This design was run with a modified .lib file in place of the original IHP SG13G2 PDK's. Gate delays, capacitances and power were changed (see the excerpt below), so these are not the results of the original IHP SG13G2. The PDK's .lef, .gds and wire RC files are unchanged.

**src/rtl/sync_debounce.sv**
```systemverilog
`default_nettype none
// ============================================================================
//  Module   : sync_debounce
//  Purpose  : Multi-channel input conditioner. Every asynchronous input
//             (photodiode comparator, buttons, mode switches) is brought into
//             the clk domain through a STAGES-deep flop chain. A per-channel
//             stability filter then removes glitches and contact bounce.
//             The block reports the raw synchronised level, the debounced
//             level, and one-cycle edge pulses.
//
//  Ports    : clk      in   1      system clock
//             reset    in   1      synchronous reset, active low
//             async    in   WIDTH  asynchronous raw inputs
//             bypass   in   1      1 = clean copies synced with one edge lag
//             synced   out  WIDTH  last flop of each synchroniser chain
//             clean    out  WIDTH  debounced level
//             rise     out  WIDTH  one-cycle pulse when clean goes 0->1
//             fall     out  WIDTH  one-cycle pulse when clean goes 1->0
//             changed  out  1      OR of all rise and fall bits
//
//  Revision : 1.0  initial release
// ============================================================================
module sync_debounce #(
    parameter int WIDTH    = 4,
    parameter int STAGES   = 2,
    parameter int DEBOUNCE = 16
) (
    input  logic             clk,
    input  logic             reset,
    input  logic [WIDTH-1:0] async,
    input  logic             bypass,
    output logic [WIDTH-1:0] synced,
    output logic [WIDTH-1:0] clean,
    output logic [WIDTH-1:0] rise,
    output logic [WIDTH-1:0] fall,
    output logic             changed
);

    // ------------------------------------------------------------------------
    // Parameter legality. Illegal values stop elaboration.
    // ------------------------------------------------------------------------
    generate
        if (WIDTH < 1) begin : g_bad_width
            $error("sync_debounce: WIDTH must be >= 1");
        end
        if (STAGES < 2) begin : g_bad_stages
            $error("sync_debounce: STAGES must be >= 2");
        end
        if (DEBOUNCE < 1) begin : g_bad_debounce
            $error("sync_debounce: DEBOUNCE must be >= 1");
        end
    endgenerate

    // The guard keeps the width expressions legal long enough for the
    // elaboration errors above to be the ones that are reported.
    localparam int CNT_W = (DEBOUNCE < 1) ? 1 : $clog2(DEBOUNCE + 1);

    // Terminal count: a mismatch seen while the counter holds this value is
    // the DEBOUNCE-th consecutive one, so clean takes the new level.
    localparam logic [CNT_W-1:0] CNT_LAST = CNT_W'((DEBOUNCE < 1) ? 0 : DEBOUNCE - 1);
    localparam logic [CNT_W-1:0] CNT_ONE  = CNT_W'(1);

    // ------------------------------------------------------------------------
    // Synchroniser: STAGES plain flops per channel with nothing in between,
    // so the metastability settling time of each stage is not eroded.
    // Index 0 samples the pins; index STAGES-1 is the synced output.
    // ------------------------------------------------------------------------
    logic [STAGES-1:0][WIDTH-1:0] sync_stage;

    always_ff @(posedge clk) begin
        if (!reset) begin
            sync_stage <= '0;
        end else begin
            sync_stage <= {sync_stage[STAGES-2:0], async};
        end
    end

    assign synced = sync_stage[STAGES-1];

    // ------------------------------------------------------------------------
    // Stability filter, one independent counter per channel. Each channel
    // computes the value clean will take on the coming edge; the edge pulses
    // are derived from that next value so they line up with the clean update.
    // ------------------------------------------------------------------------
    logic [WIDTH-1:0] clean_next;
    logic [WIDTH-1:0] rise_next;
    logic [WIDTH-1:0] fall_next;

    generate
        for (genvar i = 0; i < WIDTH; i++) begin : g_chan
            logic [CNT_W-1:0] cnt;
            logic [CNT_W-1:0] cnt_next;
            logic             level_next;

            always_comb begin
                level_next = clean[i];
                cnt_next   = '0;
                if (bypass) begin
                    // Bypass discards any pending count, so re-enabling the
                    // filter always starts a fresh qualification.
                    level_next = synced[i];
                end else if (synced[i] != clean[i]) begin
                    if (cnt == CNT_LAST) begin
                        level_next = synced[i];
                    end else begin
                        cnt_next = cnt + CNT_ONE;
                    end
                end
                // A matching sample leaves cnt_next at zero, which is what
                // makes any glitch shorter than DEBOUNCE edges vanish.
            end

            always_ff @(posedge clk) begin
                if (!reset) begin
                    cnt <= '0;
                end else begin
                    cnt <= cnt_next;
                end
            end

            assign clean_next[i] = level_next;
            assign rise_next[i]  = level_next & ~clean[i];
            assign fall_next[i]  = ~level_next & clean[i];
        end
    endgenerate

    // ------------------------------------------------------------------------
    // Output registers. Pulses are registered alongside clean so downstream
    // logic sees the new level and its edge flag in the same cycle.
    // ------------------------------------------------------------------------
    always_ff @(posedge clk) begin
        if (!reset) begin
            clean   <= '0;
            rise    <= '0;
            fall    <= '0;
            changed <= 1'b0;
        end else begin
            clean   <= clean_next;
            rise    <= rise_next;
            fall    <= fall_next;
            changed <= |(rise_next | fall_next);
        end
    end

endmodule
`default_nettype wire

```
**config.mk**
```make
export PLATFORM = ihp-sg13g2
export DESIGN_NAME = sync_debounce
export DESIGN_NICKNAME = d
export VERILOG_FILES = /design/src/rtl/sync_debounce.sv
export SDC_FILE = /design/constraint.sdc
export NUM_CORES = 1
export LEC_CHECK = 0
export BUFFER_PORTS_ARGS = -buffer_cell sg13g2_buf_4
export CAP_MARGIN = 5
export CORE_MARGIN = 22
export CORE_UTILIZATION = 32
export CTS_CLUSTER_DIAMETER = 30
export CTS_CLUSTER_SIZE = 5
export DETAILED_ROUTE_END_ITERATION = 6
export LIB_FILES = /design/modified/sg13g2_stdcell_typ_1p20V_25C.lib
export PLACE_DENSITY = 0.58
export SKIP_LAST_GASP = 1
export SLEW_MARGIN = 20
export SYNTH_ARGS = -nofsm -noshare
export SYNTH_HDL_FRONTEND = slang
export SYNTH_SLANG_ARGS = --single-unit
```
**constraint.sdc**
```tcl
create_clock -name clk -period 1.1 [get_ports clk]
set_clock_uncertainty 0.05 [all_clocks]
set_input_delay 0.11 -clock clk [delete_from_list [all_inputs] [get_ports clk]]
set_output_delay 0.11 -clock clk [all_outputs]
set_load 0.03 [all_outputs]
```
**ihp-sg13g2_excerpts/config.mk**
```make
# Excerpt of ihp-sg13g2/config.mk
# A value set with ?= is a default, which the design's own settings replace.
export DONT_USE_CELLS += \
sg13g2_lgcp_1 \
sg13g2_sighold \
sg13g2_slgcp_1 \
sg13g2_dfrbp_2
export CORE_MARGIN ?= 17.5
export PLACE_DENSITY ?= 0.65
export MIN_ROUTING_LAYER    ?= Metal2
export MAX_ROUTING_LAYER    ?= Metal5
```
**ihp-sg13g2_excerpts/tech.lef**
```lef
# Excerpt of ihp-sg13g2/lef/sg13g2_tech.lef
LAYER Metal1
  TYPE ROUTING ;
  DIRECTION HORIZONTAL ;
  PITCH 0.42 ;
  WIDTH 0.16 ;
END Metal1
LAYER Metal2
  TYPE ROUTING ;
  DIRECTION VERTICAL ;
  PITCH 0.48 ;
  WIDTH 0.20 ;
END Metal2
LAYER Metal3
  TYPE ROUTING ;
  DIRECTION HORIZONTAL ;
  PITCH 0.42 ;
  WIDTH 0.20 ;
END Metal3
LAYER Metal4
  TYPE ROUTING ;
  DIRECTION VERTICAL ;
  PITCH 0.48 ;
  WIDTH 0.20 ;
END Metal4
LAYER Metal5
  TYPE ROUTING ;
  DIRECTION HORIZONTAL ;
  PITCH 0.42 ;
  WIDTH 0.20 ;
END Metal5
# Excerpt of ihp-sg13g2/lef/sg13g2_stdcell.lef
SITE CoreSite
  CLASS CORE ;
  SIZE 0.48 BY 3.78 ;
END CoreSite
```
**ihp-sg13g2_excerpts/setRC.tcl**
```tcl
# Excerpt of ihp-sg13g2/setRC.tcl
# Resistance in kohm and capacitance in pF, per um of wire. Final timing uses extracted values instead.
set_layer_rc -layer Metal2 -resistance 2.53519E-03 -capacitance 1.69121E-04
set_layer_rc -layer Metal3 -resistance 1.54329E-03 -capacitance 1.82832E-04
set_layer_rc -layer Metal4 -resistance 6.31424E-04 -capacitance 1.66454E-04
set_layer_rc -layer Metal5 -resistance 6.84051E-04 -capacitance 8.57431E-05
set_wire_rc -signal -resistance 2.07259E-03 -capacitance 1.73072E-04
set_wire_rc -clock -resistance 2.48603E-03 -capacitance 1.44812E-04
```
**ihp-sg13g2_excerpts/modified/cells.lib**
```liberty
/* Modified .lib (not the original IHP SG13G2 values) */
/* An excerpt, not the whole library; the values are the modified ones that the flow read. It holds,
   for a selection of cell families, the type with the most total area after synthesis of the first
   run. Some cells of the worst setup path after synthesis of the first run are included. Some of
   that path's arcs have their delay table, with only the index points near the path's slews and
   loads. Of an arc's conditions, only those that set its delay on the path are kept. Further tables
   are examples, with their first few index points only. Everything else is left out. */
/* /design/modified/sg13g2_stdcell_typ_1p20V_25C.lib (modified) */
library (sg13g2_stdcell_typ_1p20V_25C) {
  delay_model : table_lookup;
  capacitive_load_unit (1,pf);
  leakage_power_unit : "1pW";
  time_unit : "1ns";
  voltage_unit : "1V";
  input_threshold_pct_fall : 50;
  input_threshold_pct_rise : 50;
  nom_voltage : 1.2;
  output_threshold_pct_fall : 50;
  output_threshold_pct_rise : 50;
  slew_lower_threshold_pct_fall : 20;
  slew_lower_threshold_pct_rise : 20;
  slew_upper_threshold_pct_fall : 80;
  slew_upper_threshold_pct_rise : 80;
  power_lut_template (POWER_7x7ds1) {
    variable_1 : input_transition_time;
    variable_2 : total_output_net_capacitance;
  }
  lu_table_template (TIMING_DELAY_7x7ds1) {
    variable_1 : input_net_transition;
    variable_2 : total_output_net_capacitance;
  }
  power_lut_template (passive_POWER_7x1ds1) {
    variable_1 : input_transition_time;
  }
  cell (sg13g2_and2_1) {
    area : 9.072;
    cell_leakage_power : 116.969;
    pin (X) {
      direction : "output";
      function : "(A*B)";
      max_capacitance : 0.3;
      timing () {
        related_pin : "B";
        timing_sense : positive_unate;
        timing_type : combinational;
        cell_fall (TIMING_DELAY_7x7ds1) {
          index_1 ("0.0186, 0.0966");
          index_2 ("0.001, 0.0234, 0.039");
          values ( \
            "0.0503847, 0.0967313, 0.125475", \
            "0.07984, 0.127114, 0.155975" \
          );
        }
      }
      internal_power () {
        related_pin : "B";
        rise_power (POWER_7x7ds1) {
          index_1 ("0.0186, 0.0966, 0.174");
          index_2 ("0.001, 0.0234, 0.039");
          values ( \
            "0.00786682, 0.00827199, 0.00827436", \
            "0.00761862, 0.00798133, 0.00807831", \
            "0.00757341, 0.00787576, 0.00791075" \
          );
        }
      }
    }
    pin (A) {
      direction : "input";
      capacitance : 0.00251713;
    }
    pin (B) {
      direction : "input";
      capacitance : 0.00251076;
    }
  }
  cell (sg13g2_buf_1) {
    area : 7.2576;
    cell_leakage_power : 98.1821;
    pin (X) {
      direction : "output";
      function : "A";
      max_capacitance : 0.3;
      timing () {
        related_pin : "A";
        timing_sense : positive_unate;
        timing_type : combinational;
        cell_rise (TIMING_DELAY_7x7ds1) {
          index_1 ("0.0186, 0.0966, 0.174");
          index_2 ("0.001, 0.0234, 0.039");
          values ( \
            "0.0362817, 0.08418, 0.11599", \
            "0.0605712, 0.108936, 0.140799", \
            "0.0757652, 0.124669, 0.15647" \
          );
        }
      }
    }
    pin (A) {
      direction : "input";
      capacitance : 0.00319138;
    }
  }
  cell (sg13g2_dfrbpq_1) {
    area : 48.9888;
    cell_leakage_power : 663.671;
    pin (Q) {
      direction : "output";
      function : "IQ";
      max_capacitance : 0.3;
      timing () {
        related_pin : "CLK";
        timing_sense : non_unate;
        timing_type : rising_edge;
        cell_rise (TIMING_DELAY_7x7ds1) {
          index_1 ("0.0186, 0.0966");
          index_2 ("0.001, 0.0234, 0.039");
          values ( \
            "0.115671, 0.163951, 0.196005", \
            "0.143473, 0.192179, 0.224319" \
          );
        }
      }
    }
    pin (CLK) {
      direction : "input";
      capacitance : 0.00315744;
      internal_power () {
        rise_power (passive_POWER_7x1ds1) {
          index_1 ("0.0186, 0.0966, 0.174");
          values ( \
            "0.00883744, 0.0085284, 0.00854952" \
          );
        }
      }
    }
    pin (D) {
      direction : "input";
      capacitance : 0.00161837;
    }
    pin (RESET_B) {
      direction : "input";
      capacitance : 0.00579879;
    }
    ff (IQ,IQN) {
      clear : "RESET_B'";
      clocked_on : "CLK";
      next_state : "D";
    }
  }
  cell (sg13g2_inv_1) {
    area : 5.4432;
    cell_leakage_power : 39.692;
    pin (Y) {
      direction : "output";
      function : "!(A)";
      max_capacitance : 0.3;
      timing () {
        related_pin : "A";
        timing_sense : negative_unate;
        timing_type : combinational;
        cell_rise (TIMING_DELAY_7x7ds1) {
          index_1 ("0.0186, 0.0966, 0.174");
          index_2 ("0.001, 0.0234");
          values ( \
            "0.0141896, 0.0585789", \
            "0.027485, 0.0878915", \
            "0.0341269, 0.111111" \
          );
        }
      }
    }
    pin (A) {
      direction : "input";
      capacitance : 0.0031542;
    }
  }
  cell (sg13g2_mux2_1) {
    area : 18.144;
    cell_leakage_power : 229.095;
    pin (X) {
      direction : "output";
      function : "(!S*A0)+(S*A1)";
      max_capacitance : 0.3;
      timing () {
        related_pin : "S";
        timing_sense : negative_unate;
        timing_type : combinational;
        when : "(A0 * !A1)";
        cell_fall (TIMING_DELAY_7x7ds1) {
          index_1 ("0.0186, 0.0966, 0.174");
          index_2 ("0.001, 0.0234, 0.039");
          values ( \
            "0.151082, 0.223106, 0.262484", \
            "0.187471, 0.259417, 0.298928", \
            "0.21066, 0.282477, 0.322151" \
          );
        }
      }
    }
    pin (A0) {
      direction : "input";
      capacitance : 0.00389277;
    }
    pin (A1) {
      direction : "input";
      capacitance : 0.00403845;
    }
    pin (S) {
      direction : "input";
      capacitance : 0.00707043;
    }
  }
  cell (sg13g2_nand2_1) {
    area : 7.2576;
    cell_leakage_power : 49.5598;
    pin (Y) {
      direction : "output";
      function : "!(A*B)";
      max_capacitance : 0.3;
    }
    pin (A) {
      direction : "input";
      capacitance : 0.00303023;
    }
    pin (B) {
      direction : "input";
      capacitance : 0.00312703;
    }
  }
  cell (sg13g2_nand4_1) {
    area : 10.8864;
    pin (Y) {
      direction : "output";
      function : "!(A*B*C*D)";
      max_capacitance : 0.3;
      timing () {
        related_pin : "D";
        timing_sense : negative_unate;
        timing_type : combinational;
        cell_fall (TIMING_DELAY_7x7ds1) {
          index_1 ("0.0186, 0.0966, 0.174");
          index_2 ("0.001, 0.0234");
          values ( \
            "0.0671946, 0.211321", \
            "0.0881231, 0.234888", \
            "0.102465, 0.253883" \
          );
        }
      }
    }
    pin (A) {
      direction : "input";
      capacitance : 0.00301458;
    }
    pin (B) {
      direction : "input";
      capacitance : 0.00316086;
    }
    pin (C) {
      direction : "input";
      capacitance : 0.00318052;
    }
    pin (D) {
      direction : "input";
      capacitance : 0.00314931;
    }
  }
  cell (sg13g2_nor2_1) {
    area : 7.2576;
    cell_leakage_power : 106.971;
    pin (Y) {
      direction : "output";
      function : "!(A+B)";
      max_capacitance : 0.3;
      timing () {
        related_pin : "A";
        timing_sense : negative_unate;
        timing_type : combinational;
        cell_rise (TIMING_DELAY_7x7ds1) {
          index_1 ("0.0186, 0.0966, 0.174");
          index_2 ("0.001, 0.0234, 0.039");
          values ( \
            "0.0281051, 0.115854, 0.176006", \
            "0.0439591, 0.136707, 0.197061", \
            "0.0525736, 0.154901, 0.216025" \
          );
        }
      }
    }
    pin (A) {
      direction : "input";
      capacitance : 0.00304068;
    }
    pin (B) {
      direction : "input";
      capacitance : 0.00291906;
    }
  }
  cell (sg13g2_o21ai_1) {
    area : 9.072;
    cell_leakage_power : 145.636;
    pin (Y) {
      direction : "output";
      function : "!((A1+A2)*B1)";
      max_capacitance : 0.3;
      timing () {
        related_pin : "A2";
        timing_sense : negative_unate;
        timing_type : combinational;
        cell_rise (TIMING_DELAY_7x7ds1) {
          index_1 ("0.0186, 0.0966");
          index_2 ("0.001, 0.0234, 0.039");
          values ( \
            "0.0462022, 0.170928, 0.255751", \
            "0.0694389, 0.199074, 0.284176" \
          );
        }
      }
    }
    pin (A1) {
      direction : "input";
      capacitance : 0.00404586;
    }
    pin (A2) {
      direction : "input";
      capacitance : 0.00400872;
    }
    pin (B1) {
      direction : "input";
      capacitance : 0.00385156;
    }
  }
  cell (sg13g2_or2_1) {
    area : 9.072;
    cell_leakage_power : 102.257;
    pin (X) {
      direction : "output";
      function : "(A+B)";
      max_capacitance : 0.3;
      timing () {
        related_pin : "A";
        timing_sense : positive_unate;
        timing_type : combinational;
        cell_rise (TIMING_DELAY_7x7ds1) {
          index_1 ("0.0186, 0.0966, 0.174");
          index_2 ("0.001, 0.0234, 0.039");
          values ( \
            "0.049039, 0.106437, 0.144223", \
            "0.0813714, 0.139224, 0.177057", \
            "0.102222, 0.160832, 0.198629" \
          );
        }
      }
    }
    pin (A) {
      direction : "input";
      capacitance : 0.00286375;
    }
    pin (B) {
      direction : "input";
      capacitance : 0.00266466;
    }
  }
  cell (sg13g2_tiehi) {
    area : 7.2576;
    cell_leakage_power : 69.6793;
    pin (L_HI) {
      direction : "output";
      function : "1";
    }
  }
  cell (sg13g2_xor2_1) {
    area : 14.5152;
    cell_leakage_power : 146.005;
    pin (X) {
      direction : "output";
      function : "(A^B)";
      max_capacitance : 0.3;
      timing () {
        related_pin : "A";
        timing_sense : non_unate;
        timing_type : combinational;
        cell_rise (TIMING_DELAY_7x7ds1) {
          index_1 ("0.0186, 0.0966, 0.174");
          index_2 ("0.001, 0.0234, 0.039");
          values ( \
            "0.0599007, 0.19448, 0.286654", \
            "0.0890864, 0.228242, 0.320716", \
            "0.106947, 0.256663, 0.34991" \
          );
        }
      }
      internal_power () {
        related_pin : "B";
        rise_power (POWER_7x7ds1) {
          index_1 ("0.0186, 0.0966, 0.174");
          index_2 ("0.001, 0.0234, 0.039");
          values ( \
            "0.00460136, 0.00433023, 0.00419007", \
            "0.00415011, 0.00411417, 0.0040236", \
            "0.00404933, 0.00406304, 0.00399658" \
          );
        }
      }
    }
    pin (A) {
      direction : "input";
      capacitance : 0.00781357;
    }
    pin (B) {
      direction : "input";
      capacitance : 0.00698443;
    }
  }
}
```
# results with the modified .lib
Use of the excerpt's cells after synthesis of the first run
Cells by type: dfrbpq_1 (count 41, total area 2008.5 um^2); xor2_1 (count 10, total area 145.2 um^2); and2_1 (count 12, total area 108.9 um^2); nand2_1 (count 13, total area 94.3 um^2); nor2_1 (count 13, total area 94.3 um^2); mux2_1 (count 4, total area 72.6 um^2); nand4_1 (count 5, total area 54.4 um^2); inv_1 (count 9, total area 49.0 um^2); buf_1 (count 6, total area 43.5 um^2); o21ai_1 (count 4, total area 36.3 um^2); or2_1 (count 2, total area 18.1 um^2); tiehi (count 1, total area 7.3 um^2); other types (9) (count 31, total area 341.1 um^2); total (count 151, total area 3073.6 um^2).

Worst setup path after synthesis of the first run, arc by arc
OpenSTA, ideal clock, no wires.

Path type: flip-flop to flip-flop. Launch clock arrival: 0.0000 ns.

Arcs: dfrbpq_1 (arc CLK -> Q, edges rise -> rise, slew at the input 0.0000 ns, fanout 5, load capacitance 0.0197 pF, arc delay 0.1494 ns, arrival at the output 0.1494 ns); nand4_1 (arc D -> Y, edges rise -> fall, slew at the input 0.0659 ns, fanout 2, load capacitance 0.0062 pF, arc delay 0.1137 ns, arrival at the output 0.2631 ns); o21ai_1 (arc A2 -> Y, edges fall -> rise, slew at the input 0.0880 ns, fanout 4, load capacitance 0.0165 pF, arc delay 0.1563 ns, arrival at the output 0.4194 ns); mux2_1 (arc S -> X, edges rise -> fall, slew at the input 0.1577 ns, fanout 1, load capacitance 0.0025 pF, arc delay 0.2104 ns, arrival at the output 0.6299 ns); and2_1 (arc B -> X, edges fall -> fall, slew at the input 0.0392 ns, fanout 1, load capacitance 0.0016 pF, arc delay 0.0595 ns, arrival at the output 0.6893 ns).

Arrival time: 0.6893 ns. Data required time: 0.9643 ns. Slack: 0.2749 ns.

# results with the modified .lib
==> results of run 1 <==
-- state kept, by name, summed over array words and instances (netlist names) --
name        flops
g_chan.cnt     20
fall            4
sync_stage      4
changed         1
synced          4
clean           4
rise            4
-- final timing paths --
kind	from	endpoint	slack (ns)	cells past startpoint
hold / removal	sync_stage[2]$_SDFF_PN0_	synced[2]$_SDFF_PN0_	0.15	1
hold reg to reg	sync_stage[2]$_SDFF_PN0_	synced[2]$_SDFF_PN0_	0.15	1
setup reg to reg	g_chan[2].cnt[0]$_SDFF_PP0_	clean[2]$_SDFF_PN0_	0.20	4
setup / recovery	g_chan[2].cnt[0]$_SDFF_PP0_	clean[2]$_SDFF_PN0_	0.20	4
-- placed cells by master (no fill, tap or decap) --
| cell type | count |
|---|---|
| buf_4 | 32 |
| and2_1 | 12 |
| dlygate4sd3_1 | 6 |
| nor3_1 | 10 |
| and3_1 | 2 |
| tiehi | 41 |
| xor2_1 | 10 |
| nor2_1 | 13 |
| nand3_1 | 5 |
| dfrbpq_1 | 41 |
| o21ai_1 | 4 |
| inv_1 | 9 |
| or2_2 | 1 |
| and4_1 | 2 |
| nor2b_1 | 1 |
| or2_1 | 2 |
| xnor2_1 | 6 |
| and4_2 | 1 |
| mux2_1 | 4 |
| nand4_1 | 5 |
| nand2_1 | 13 |
| nand2b_1 | 3 |
| buf_1 | 10 |
-- report_power, final --
| part | internal (mW) | total [mW] | switching [mW] |
|---|---|---|---|
| combinational | 0.0370 | 0.107 | 0.0700 |
| clock | 0.205 | 0.583 | 0.378 |
| sequential | 1.64 | 1.65 | 0.0152 |
| total | 1.88 | 2.34 | 0.463 |
-- critical path, delay by kind of cell (launching register included) --
family             cells  cell delay, ns
and+or+nand+nor        2            0.19
AOI/OAI and AO/OA      1            0.19
muxes                  1            0.22
DFF                    1            0.18
-- final cells by class --
class | count | area (µm²)
Clock buffer | 16 | 181
Fill cell | 581 | 5300
Inverter | 9 | 49.0
Sequential cell | 41 | 2010
Timing Repair Buffer | 32 | 454
Tie cell | 41 | 298
Multi-Input combinational cell | 94 | 965
-- metrics by stage --
| stage | setup WS [ns] | instance area (µm²) | total power [mW] |
|---|---|---|---|
| CTS | 0.200 | 3940 | 2.37 |
| finish | 0.196 | 3960 | 2.34 |
| floorplan | 0.275 | 3360 | 1.73 |
| global placement | 0.194 | 3680 | 1.77 |
| global route | 0.143 | 3960 | 2.43 |
| detailed placement | 0.208 | 3680 | 1.77 |
-- Yosys cell counts (all sizes together) --
cell type,n,area (µm²)
and4,3,45.4
tiehi,1,7.26
and3,2,25.4
nor2b,1,9.07
o21ai,4,36.3
nand3,5,45.4
inv,9,49.0
nor3,10,90.7
or2,3,29.0
buf,6,43.5
xnor2,6,87.1
nor2,13,94.3
nand4,5,54.4
xor2,10,145
dfrbpq,41,2010
and2,12,109
nand2,13,94.3
mux2,4,72.6
nand2b,3,27.2
-- cell families after synthesis --
group | Yosys count | share of synthesized area
AND/OR/NAND/NOR | 70 | 0.203
flip-flops | 41 | 0.653
XOR/XNOR | 16 | 0.0756
buffers and inverters | 15 | 0.0301
AO/OA/AOI/OAI | 4 | 0.0118
multiplexers | 4 | 0.0236
other | 1 | 0.00236
-- per-layer routing --
layer,global-route usage,routed length (µm),vias to the layer above
Metal1,-,-,637
Metal2,0.0774,2280,399
Metal3,0.0570,2010,2
Metal4,0,4,0
Metal5,0,0,-
-- repair_timing --
item / 4_1_cts / 5_1_grt
hold buffers: 5 / 1
gates resized for setup: 0 / 0
hold endpoints to repair: 6 / 1
==> results.toml, run 1 <==
[status]
status = "complete, no violations"

[floorplan]
dieWidth_um = 142
io_pins = 24
start_util = 0.332
die_y_um = 142
rows = 25
die_area_um2 = 20200
nWellTaps = 0
core_area_um2 = 9250

[final_layout]
fin_cells = 233
final_util = 0.427
final_nets = 235
diodes = 0
syn_to_final_growth_pct = 28.7
layout-drive-gt1-share = 0.146

[setup_path]
end_kind = "flop"
slowest_delay_ns = 0.22
cp-start-kind = "flop"
critical_path_peak_fanout = 5
crit_path_top_delay_cell = "mux2_1"
worstPathRequired_ns = 1.14
critical_path_class = "reg -> reg"
crit_arrival_ns = 0.94
worstPathCellList = "nand4_1 > o21ai_1 > mux2_1 > and2_1"

[power_and_ir_drop]
p_leak_nw = 410
peakVddDrop_mv = 2.52
p_per_area_nw_per_um2 = 592

[drt]
via_count = 1038
drc = 0
drt_iter0_markers = 33
antenna_left = 0
finalWirelength_um = 4290
wire_per_inst_um = 18.4
viasPerCell = 4.45
first_pass_iters = 4

[clocking]
clk_latency_ns = 0.17
root_buffer = "buf_4"
cts_setup_buffers = 0
cts_max_path_buffers = 2
htreeDepth = 3
cts_tree = "built"
cts_buffers = 9
cts.sinks = 41
clkSlewWorstSetupHoldPaths_ns = 0.03

[sta]
worst_slew_pin_slew_ns = 0.192
period_share = 0.822
fin_hold_ws_ns = 0.146
period_needed_ns = 0.904
rsz0062_at_grt = "false"
timing.fmax_mhz = 1110
fanout_violations = 0
slew_violations = 0
hold_violations = 0
relSlewSlack = 0.924
fin_setup_tns_ns = 0
setup_viol = 0

[synthesis]
avgSynthCellArea_um2 = 20.4
synth.cell_area_um2 = 3070
yosys_warnings = 1
synth.distinct_cells = 21
synth-seq-area-share = 0.653
ys_ff_latch = 41
synthCells = 151

[worst_hold_path]
holdCritPathClass = "reg -> reg"

[placed_design]
dp.cells = 211
place_congestion = 0.494
io_buffers = 23
dp_hpwl_um = 3200

[global_routing]
grt-ovfl-total = 0
first_global_vias = 1123
grt_usage = 0.0330
grt_pass1_wl_um = 6920
antenna_found_initial = 0
grt_max_degree = 9

[run]
maxCapViolations = 0
Note: power is estimated with default switching activity, not from simulation.
==> inputs of run 2 (changes only) <==
- clock period: 1.1 -> 0.85 ns (I/O delays scaled with it)
# results with the modified .lib
==> run 2 against run 1 <==
Net effect:
- global-route usage is 0.14 points higher
- sequential share of layout area is 1.2 points lower
- non-clock buffer count is 15 higher
- die area stayed put
- final cell count is 6.4% higher
- setup slack worse by 0.15 ns
- hold slack worse by 0.13 ns
- fmax is 13% higher
==> results.toml, run 2 (synthesized netlist as in run 1, its figures left out) <==
[status]
status = "complete, no violations"

[global_routing]
antenna_found_initial = 0
grt_max_degree = 9
first_global_vias = 1210
grt_pass1_wl_um = 7150
grt-ovfl-total = 0
grt_usage = 0.0344

[floorplan]
rows = 25
io_pins = 24
nWellTaps = 0
core_area_um2 = 9250
die_area_um2 = 20200
dieWidth_um = 142
start_util = 0.332
die_y_um = 142

[power_and_ir_drop]
clock_power_share = 0.250
switching_share = 0.200
p_switching_mw = 0.608
power_frac_comb = 0.048
p_int_mw = 2.43
p_per_area_nw_per_um2 = 750
p_leak_nw = 400
power.share.sequential = 0.702
peakVddDrop_mv = 3.60

[drt]
wl_metal2_um = 2400
wl_metal4_um = 8
antenna_left = 0
first_pass_iters = 4
via_count = 1116
viasPerCell = 4.50
drt_iter0_markers = 50
finalWirelength_um = 4530
wire_per_inst_um = 18.3
drc = 0
metal3_length_um = 2130

[sta]
hold_violations = 0
fanout_violations = 0
period_needed_ns = 0.802
fin_hold_ws_ns = 0.0156
rsz0062_at_grt = "true"
timing.fmax_mhz = 1250
slew_violations = 0
relSlewSlack = 0.935
worst_slew_pin_slew_ns = 0.162
setup_viol = 0
period_share = 0.944

[worst_hold_path]
whs_path_depth = 3
hp-start = "reset"
holdCritPathClass = "in -> reg"
holdPathEnd = "fall[1]$_SDFF_PN0_"

[clocking]
htreeDepth = 3
clkSlewWorstSetupHoldPaths_ns = 0.03
cts_tree = "built"
clk_latency_ns = 0.17
cts_max_path_buffers = 2
root_buffer = "buf_4"
cts_buffers = 9
cts.sinks = 41

[final_layout]
multi_input_area_um2 = 965
nFillCells = 577
layout_commonest_cell = "tiehi"
syn_to_final_growth_pct = 32.0
largest_reg_flops = 20
final_nets = 250
regMostFlops = "g_chan.cnt"
regArea_um2 = 2010
fin_area_um2 = 4060
diodes = 0
layout-drive-gt1-share = 0.141
final_cell_mix = "tiehi, dfrbpq_1, buf_4"

[placed_design]
place_congestion = 0.490
postPlaceCellArea_um2 = 3780
io_buffers = 23
dp_hpwl_um = 3410

[setup_path]
crit_path_top_delay_cell = "mux2_1"
critical_path_peak_fanout = 3
ff2ff_setup_slack_ns = 0.05
r2r-start = "g_chan[0].cnt[2]$_SDFF_PP0_"
slowest_delay_ns = 0.20
cp-start-kind = "flop"
worstPathRequired_ns = 0.89
critical_path_class = "reg -> reg"
r2r-end = "clean[0]$_SDFF_PN0_"
end_kind = "flop"
crit_arrival_ns = 0.84
critPathTopFamily = "multiplexers"
worst-path-buf-inv = 0
worst-r2r-cell-count = 4
worstPathCellList = "nand4_1 > o21ai_1 > mux2_1 > and2_1"

[run]
maxCapViolations = 0
[run 2: layout make-up]
type,count,share of cell area
clock buffers,16,0.0447
repair buffers,47,0.136
multi-input cells,94,0.238
inverters,9,0.0121
tie cells,41,0.0733
flip-flops and latches,41,0.496
[run 2: worst reg2reg max path, stage by stage, from the launching register on]
cell	delay [ns]
dfrbpq_2	0.15
nand4_1	0.12
o21ai_1	0.14
mux2_1	0.20
and2_1	0.06
[run 2: through the flow]
stage | worst slack (ns) | setup TNS [ns] | power (mW) | utilization | std cells
finish | 0.0477 | 0 | 3.04 | 0.438 | 248
CTS | 0.0344 | 0 | 3.08 | 0.437 | 246
floorplan | 0.0249 | 0 | 2.24 | - | 191
detailed placement | 0.0451 | 0 | 2.29 | 0.408 | 225
global route | -0.00654 | -0.00846 | 3.18 | 0.438 | 248
global placement | 0.0556 | 0 | 2.29 | 0.408 | 225
[run 2: worst max path at each step]
stage                                startpoint                   to  slack, ns  cells after the start
global route        g_chan[0].cnt[3]$_SDFF_PP0_  clean[0]$_SDFF_PN0_     -0.007                      4
floorplan           g_chan[0].cnt[0]$_SDFF_PP0_  clean[0]$_SDFF_PN0_       0.02                      4
global placement    g_chan[0].cnt[2]$_SDFF_PP0_  clean[0]$_SDFF_PN0_       0.06                      4
finish              g_chan[0].cnt[2]$_SDFF_PP0_  clean[0]$_SDFF_PN0_       0.05                      4
CTS                 g_chan[0].cnt[3]$_SDFF_PP0_  clean[0]$_SDFF_PN0_       0.03                      4
detailed placement  g_chan[0].cnt[2]$_SDFF_PP0_  clean[0]$_SDFF_PN0_       0.05                      4
[run 2: power by group through the flow]
stage / clock [mW] / combinational, mW / sequential (mW)
floorplan: 0 / 0.0768 / 2.17
global placement: 0 / 0.135 / 2.16
detailed placement: 0 / 0.136 / 2.16
CTS: 0.800 / 0.146 / 2.14
global route: 0.874 / 0.165 / 2.14
finish: 0.761 / 0.145 / 2.14
[run 2: timing repair]
item	4_1_cts	5_1_grt
hold buffers	5	0
resized for setup	0	1
setup buffers	0	2
setup endpoints to repair	0	5
hold endpoints to repair	6	0
[run 2: routing by layer]
layer,GRT usage,part of all wire
Metal2,0.0805,0.53
Metal3,0.0595,0.47
Metal4,0,0.0018
Metal5,0,0
==> inputs of run 3 (changes only) <==
- CORE_UTILIZATION: 32 -> 54
- PLACE_DENSITY: 0.58 -> 0.85
# results with the modified .lib
==> run 3 against run 2 <==
Net effect:
- clock-buffer cell count unchanged
- setup slack worse by 0.047 ns
- total power down 0.25%
- critical path depth unchanged
- combinational power up 3%
- global-route usage up 1.6 points
- first-iteration DRC count up 22%
- die area down 29%
- core utilization up 31 points
- non-clock buffer count unchanged
- sequential cell count unchanged
==> results.toml, run 3 (synthesized netlist as in run 1, its figures left out) <==
[status]
status = "complete, no violations"

[floorplan]
core_area_um2 = 5410
rows = 19
die_area_um2 = 14300
die_y_um = 119
start_util = 0.568
io_pins = 24
nWellTaps = 0
dieWidth_um = 119

[worst_hold_path]
whs_path_depth = 1
hp-start = "sync_stage[0]$_SDFF_PN0_"
holdCritPathClass = "reg -> reg"
holdPathEnd = "synced[0]$_SDFF_PN0_"

[final_layout]
regMostFlops = "g_chan.cnt"
largest_reg_flops = 20
fin_area_um2 = 4080
final_nets = 250
layout_commonest_cell = "tiehi"
final_cell_mix = "tiehi, dfrbpq_1, buf_4"
syn_to_final_growth_pct = 32.6
diodes = 0
layout-drive-gt1-share = 0.161

[sta]
hold_violations = 0
slew_violations = 0
timing.fmax_mhz = 1180
period_share = 1.00
worst_slew_pin_slew_ns = 0.159
fanout_violations = 0
rsz0062_at_grt = "true"
relSlewSlack = 0.937
setup_viol = 0
fin_setup_tns_ns = 0
finalWorstSetupSlack_ns = 0.000286
period_needed_ns = 0.850

[drt]
drc = 0
finalWirelength_um = 4840
drt_iter0_markers = 61
via_count = 1206
antenna_left = 0
viasPerCell = 4.86
first_pass_iters = 4
wire_per_inst_um = 19.5

[setup_path]
crit_path_top_delay_cell = "mux2_1"
slowest_delay_ns = 0.21
critPathTopFamily = "multiplexers"
critical_path_class = "reg -> reg"
cp-start-kind = "flop"
worst-r2r-cell-count = 4
ff2ff_setup_slack_ns = 0.0003
worst-path-buf-inv = 0
worstPathRequired_ns = 0.88
r2r-start = "g_chan[3].cnt[3]$_SDFF_PP0_"
r2r-end = "clean[3]$_SDFF_PN0_"
worstPathCellList = "nand4_1 > o21ai_1 > mux2_1 > and2_1"
crit_arrival_ns = 0.88
end_kind = "flop"
critical_path_peak_fanout = 2

[power_and_ir_drop]
peakVddDrop_mv = 4.51
p_per_area_nw_per_um2 = 745
p_leak_nw = 127

[clocking]
root_buffer = "buf_4"
clk_latency_ns = 0.17
cts.sinks = 41
clkSlewWorstSetupHoldPaths_ns = 0.04
cts_max_path_buffers = 2
htreeDepth = 3
cts_tree = "built"
cts_buffers = 9

[placed_design]
dpl_worst_slack_ns = -0.000846
place_congestion = 0.502
io_buffers = 23
postPlaceCellArea_um2 = 3750
dp_hpwl_um = 3760

[global_routing]
grt_pass1_wl_um = 7740
antenna_found_initial = 0
grt_max_degree = 9
grt-ovfl-total = 0
first_global_vias = 1244
grt_usage = 0.0505

[run]
maxCapViolations = 0
-- run 3: changes by cell type in the layout (fill, tap and decap cells not counted), sizes merged --
| cell | previous run | this run |
|---|---|---|
| dlygate4sd3 | 5 | 6 |
| buf | 58 | 57 |
-- run 3: worst max-delay path by stage --
| stage | start | to | slack (ns) | depth (start not counted) |
|---|---|---|---|---|
| floorplan | g_chan[0].cnt[0]$_SDFF_PP0_ | clean[0]$_SDFF_PN0_ | 0.02 | 4 |
| detailed placement | g_chan[1].cnt[2]$_SDFF_PP0_ | clean[1]$_SDFF_PN0_ | -0.0008 | 4 |
| global route | g_chan[3].cnt[3]$_SDFF_PP0_ | clean[3]$_SDFF_PN0_ | -0.04 | 4 |
| finish | g_chan[3].cnt[3]$_SDFF_PP0_ | clean[3]$_SDFF_PN0_ | 0.0003 | 4 |
| CTS | g_chan[3].cnt[2]$_SDFF_PP0_ | clean[3]$_SDFF_PN0_ | 0.001 | 4 |
| global placement | g_chan[3].cnt[2]$_SDFF_PP0_ | clean[3]$_SDFF_PN0_ | 0.05 | 4 |
-- run 3: report_power, final --
part / internal [mW] / switching, mW
Sequential: 2.12 / 0.0168
Combinational: 0.0499 / 0.0992
Clock: 0.266 / 0.483
-- run 3: layout make-up --
type                    count  area [µm²]
inverters                   9        49.0
fillers                   216        1340
repair buffers             47         562
clock buffers              16         181
tie cells                  41         298
multi-input cells          94         965
flip-flops and latches     41        2020
-- run 3: what timing repair did --
item,4_1_cts,5_1_grt
setup endpoints to repair,1,11
gates resized for setup,2,4
hold endpoints to repair,7,0
setup buffers,0,5
hold buffers,6,0
pin swaps,2,7
-- run 3: per-stage QoR --
stage                     cells  hold slack, ns  utilization  total power, mW
after floorplan             191          0.0757            -             2.24
after global placement      221           0.138        0.693             2.28
after detailed placement    221           0.140        0.693             2.29
after CTS                   243           0.147        0.745             3.06
after global routing        248           0.152        0.753             3.15
final                       248           0.145        0.753             3.04
-- run 3: per-layer routing --
| layer | vias up | wire [µm] | global-route usage |
|---|---|---|---|
| Metal5 | - | 0 | 0 |
| Metal3 | 32 | 1850 | 0.0698 |
| Metal1 | 668 | - | - |
| Metal2 | 506 | 2810 | 0.140 |
| Metal4 | 0 | 179 | 0.00202 |
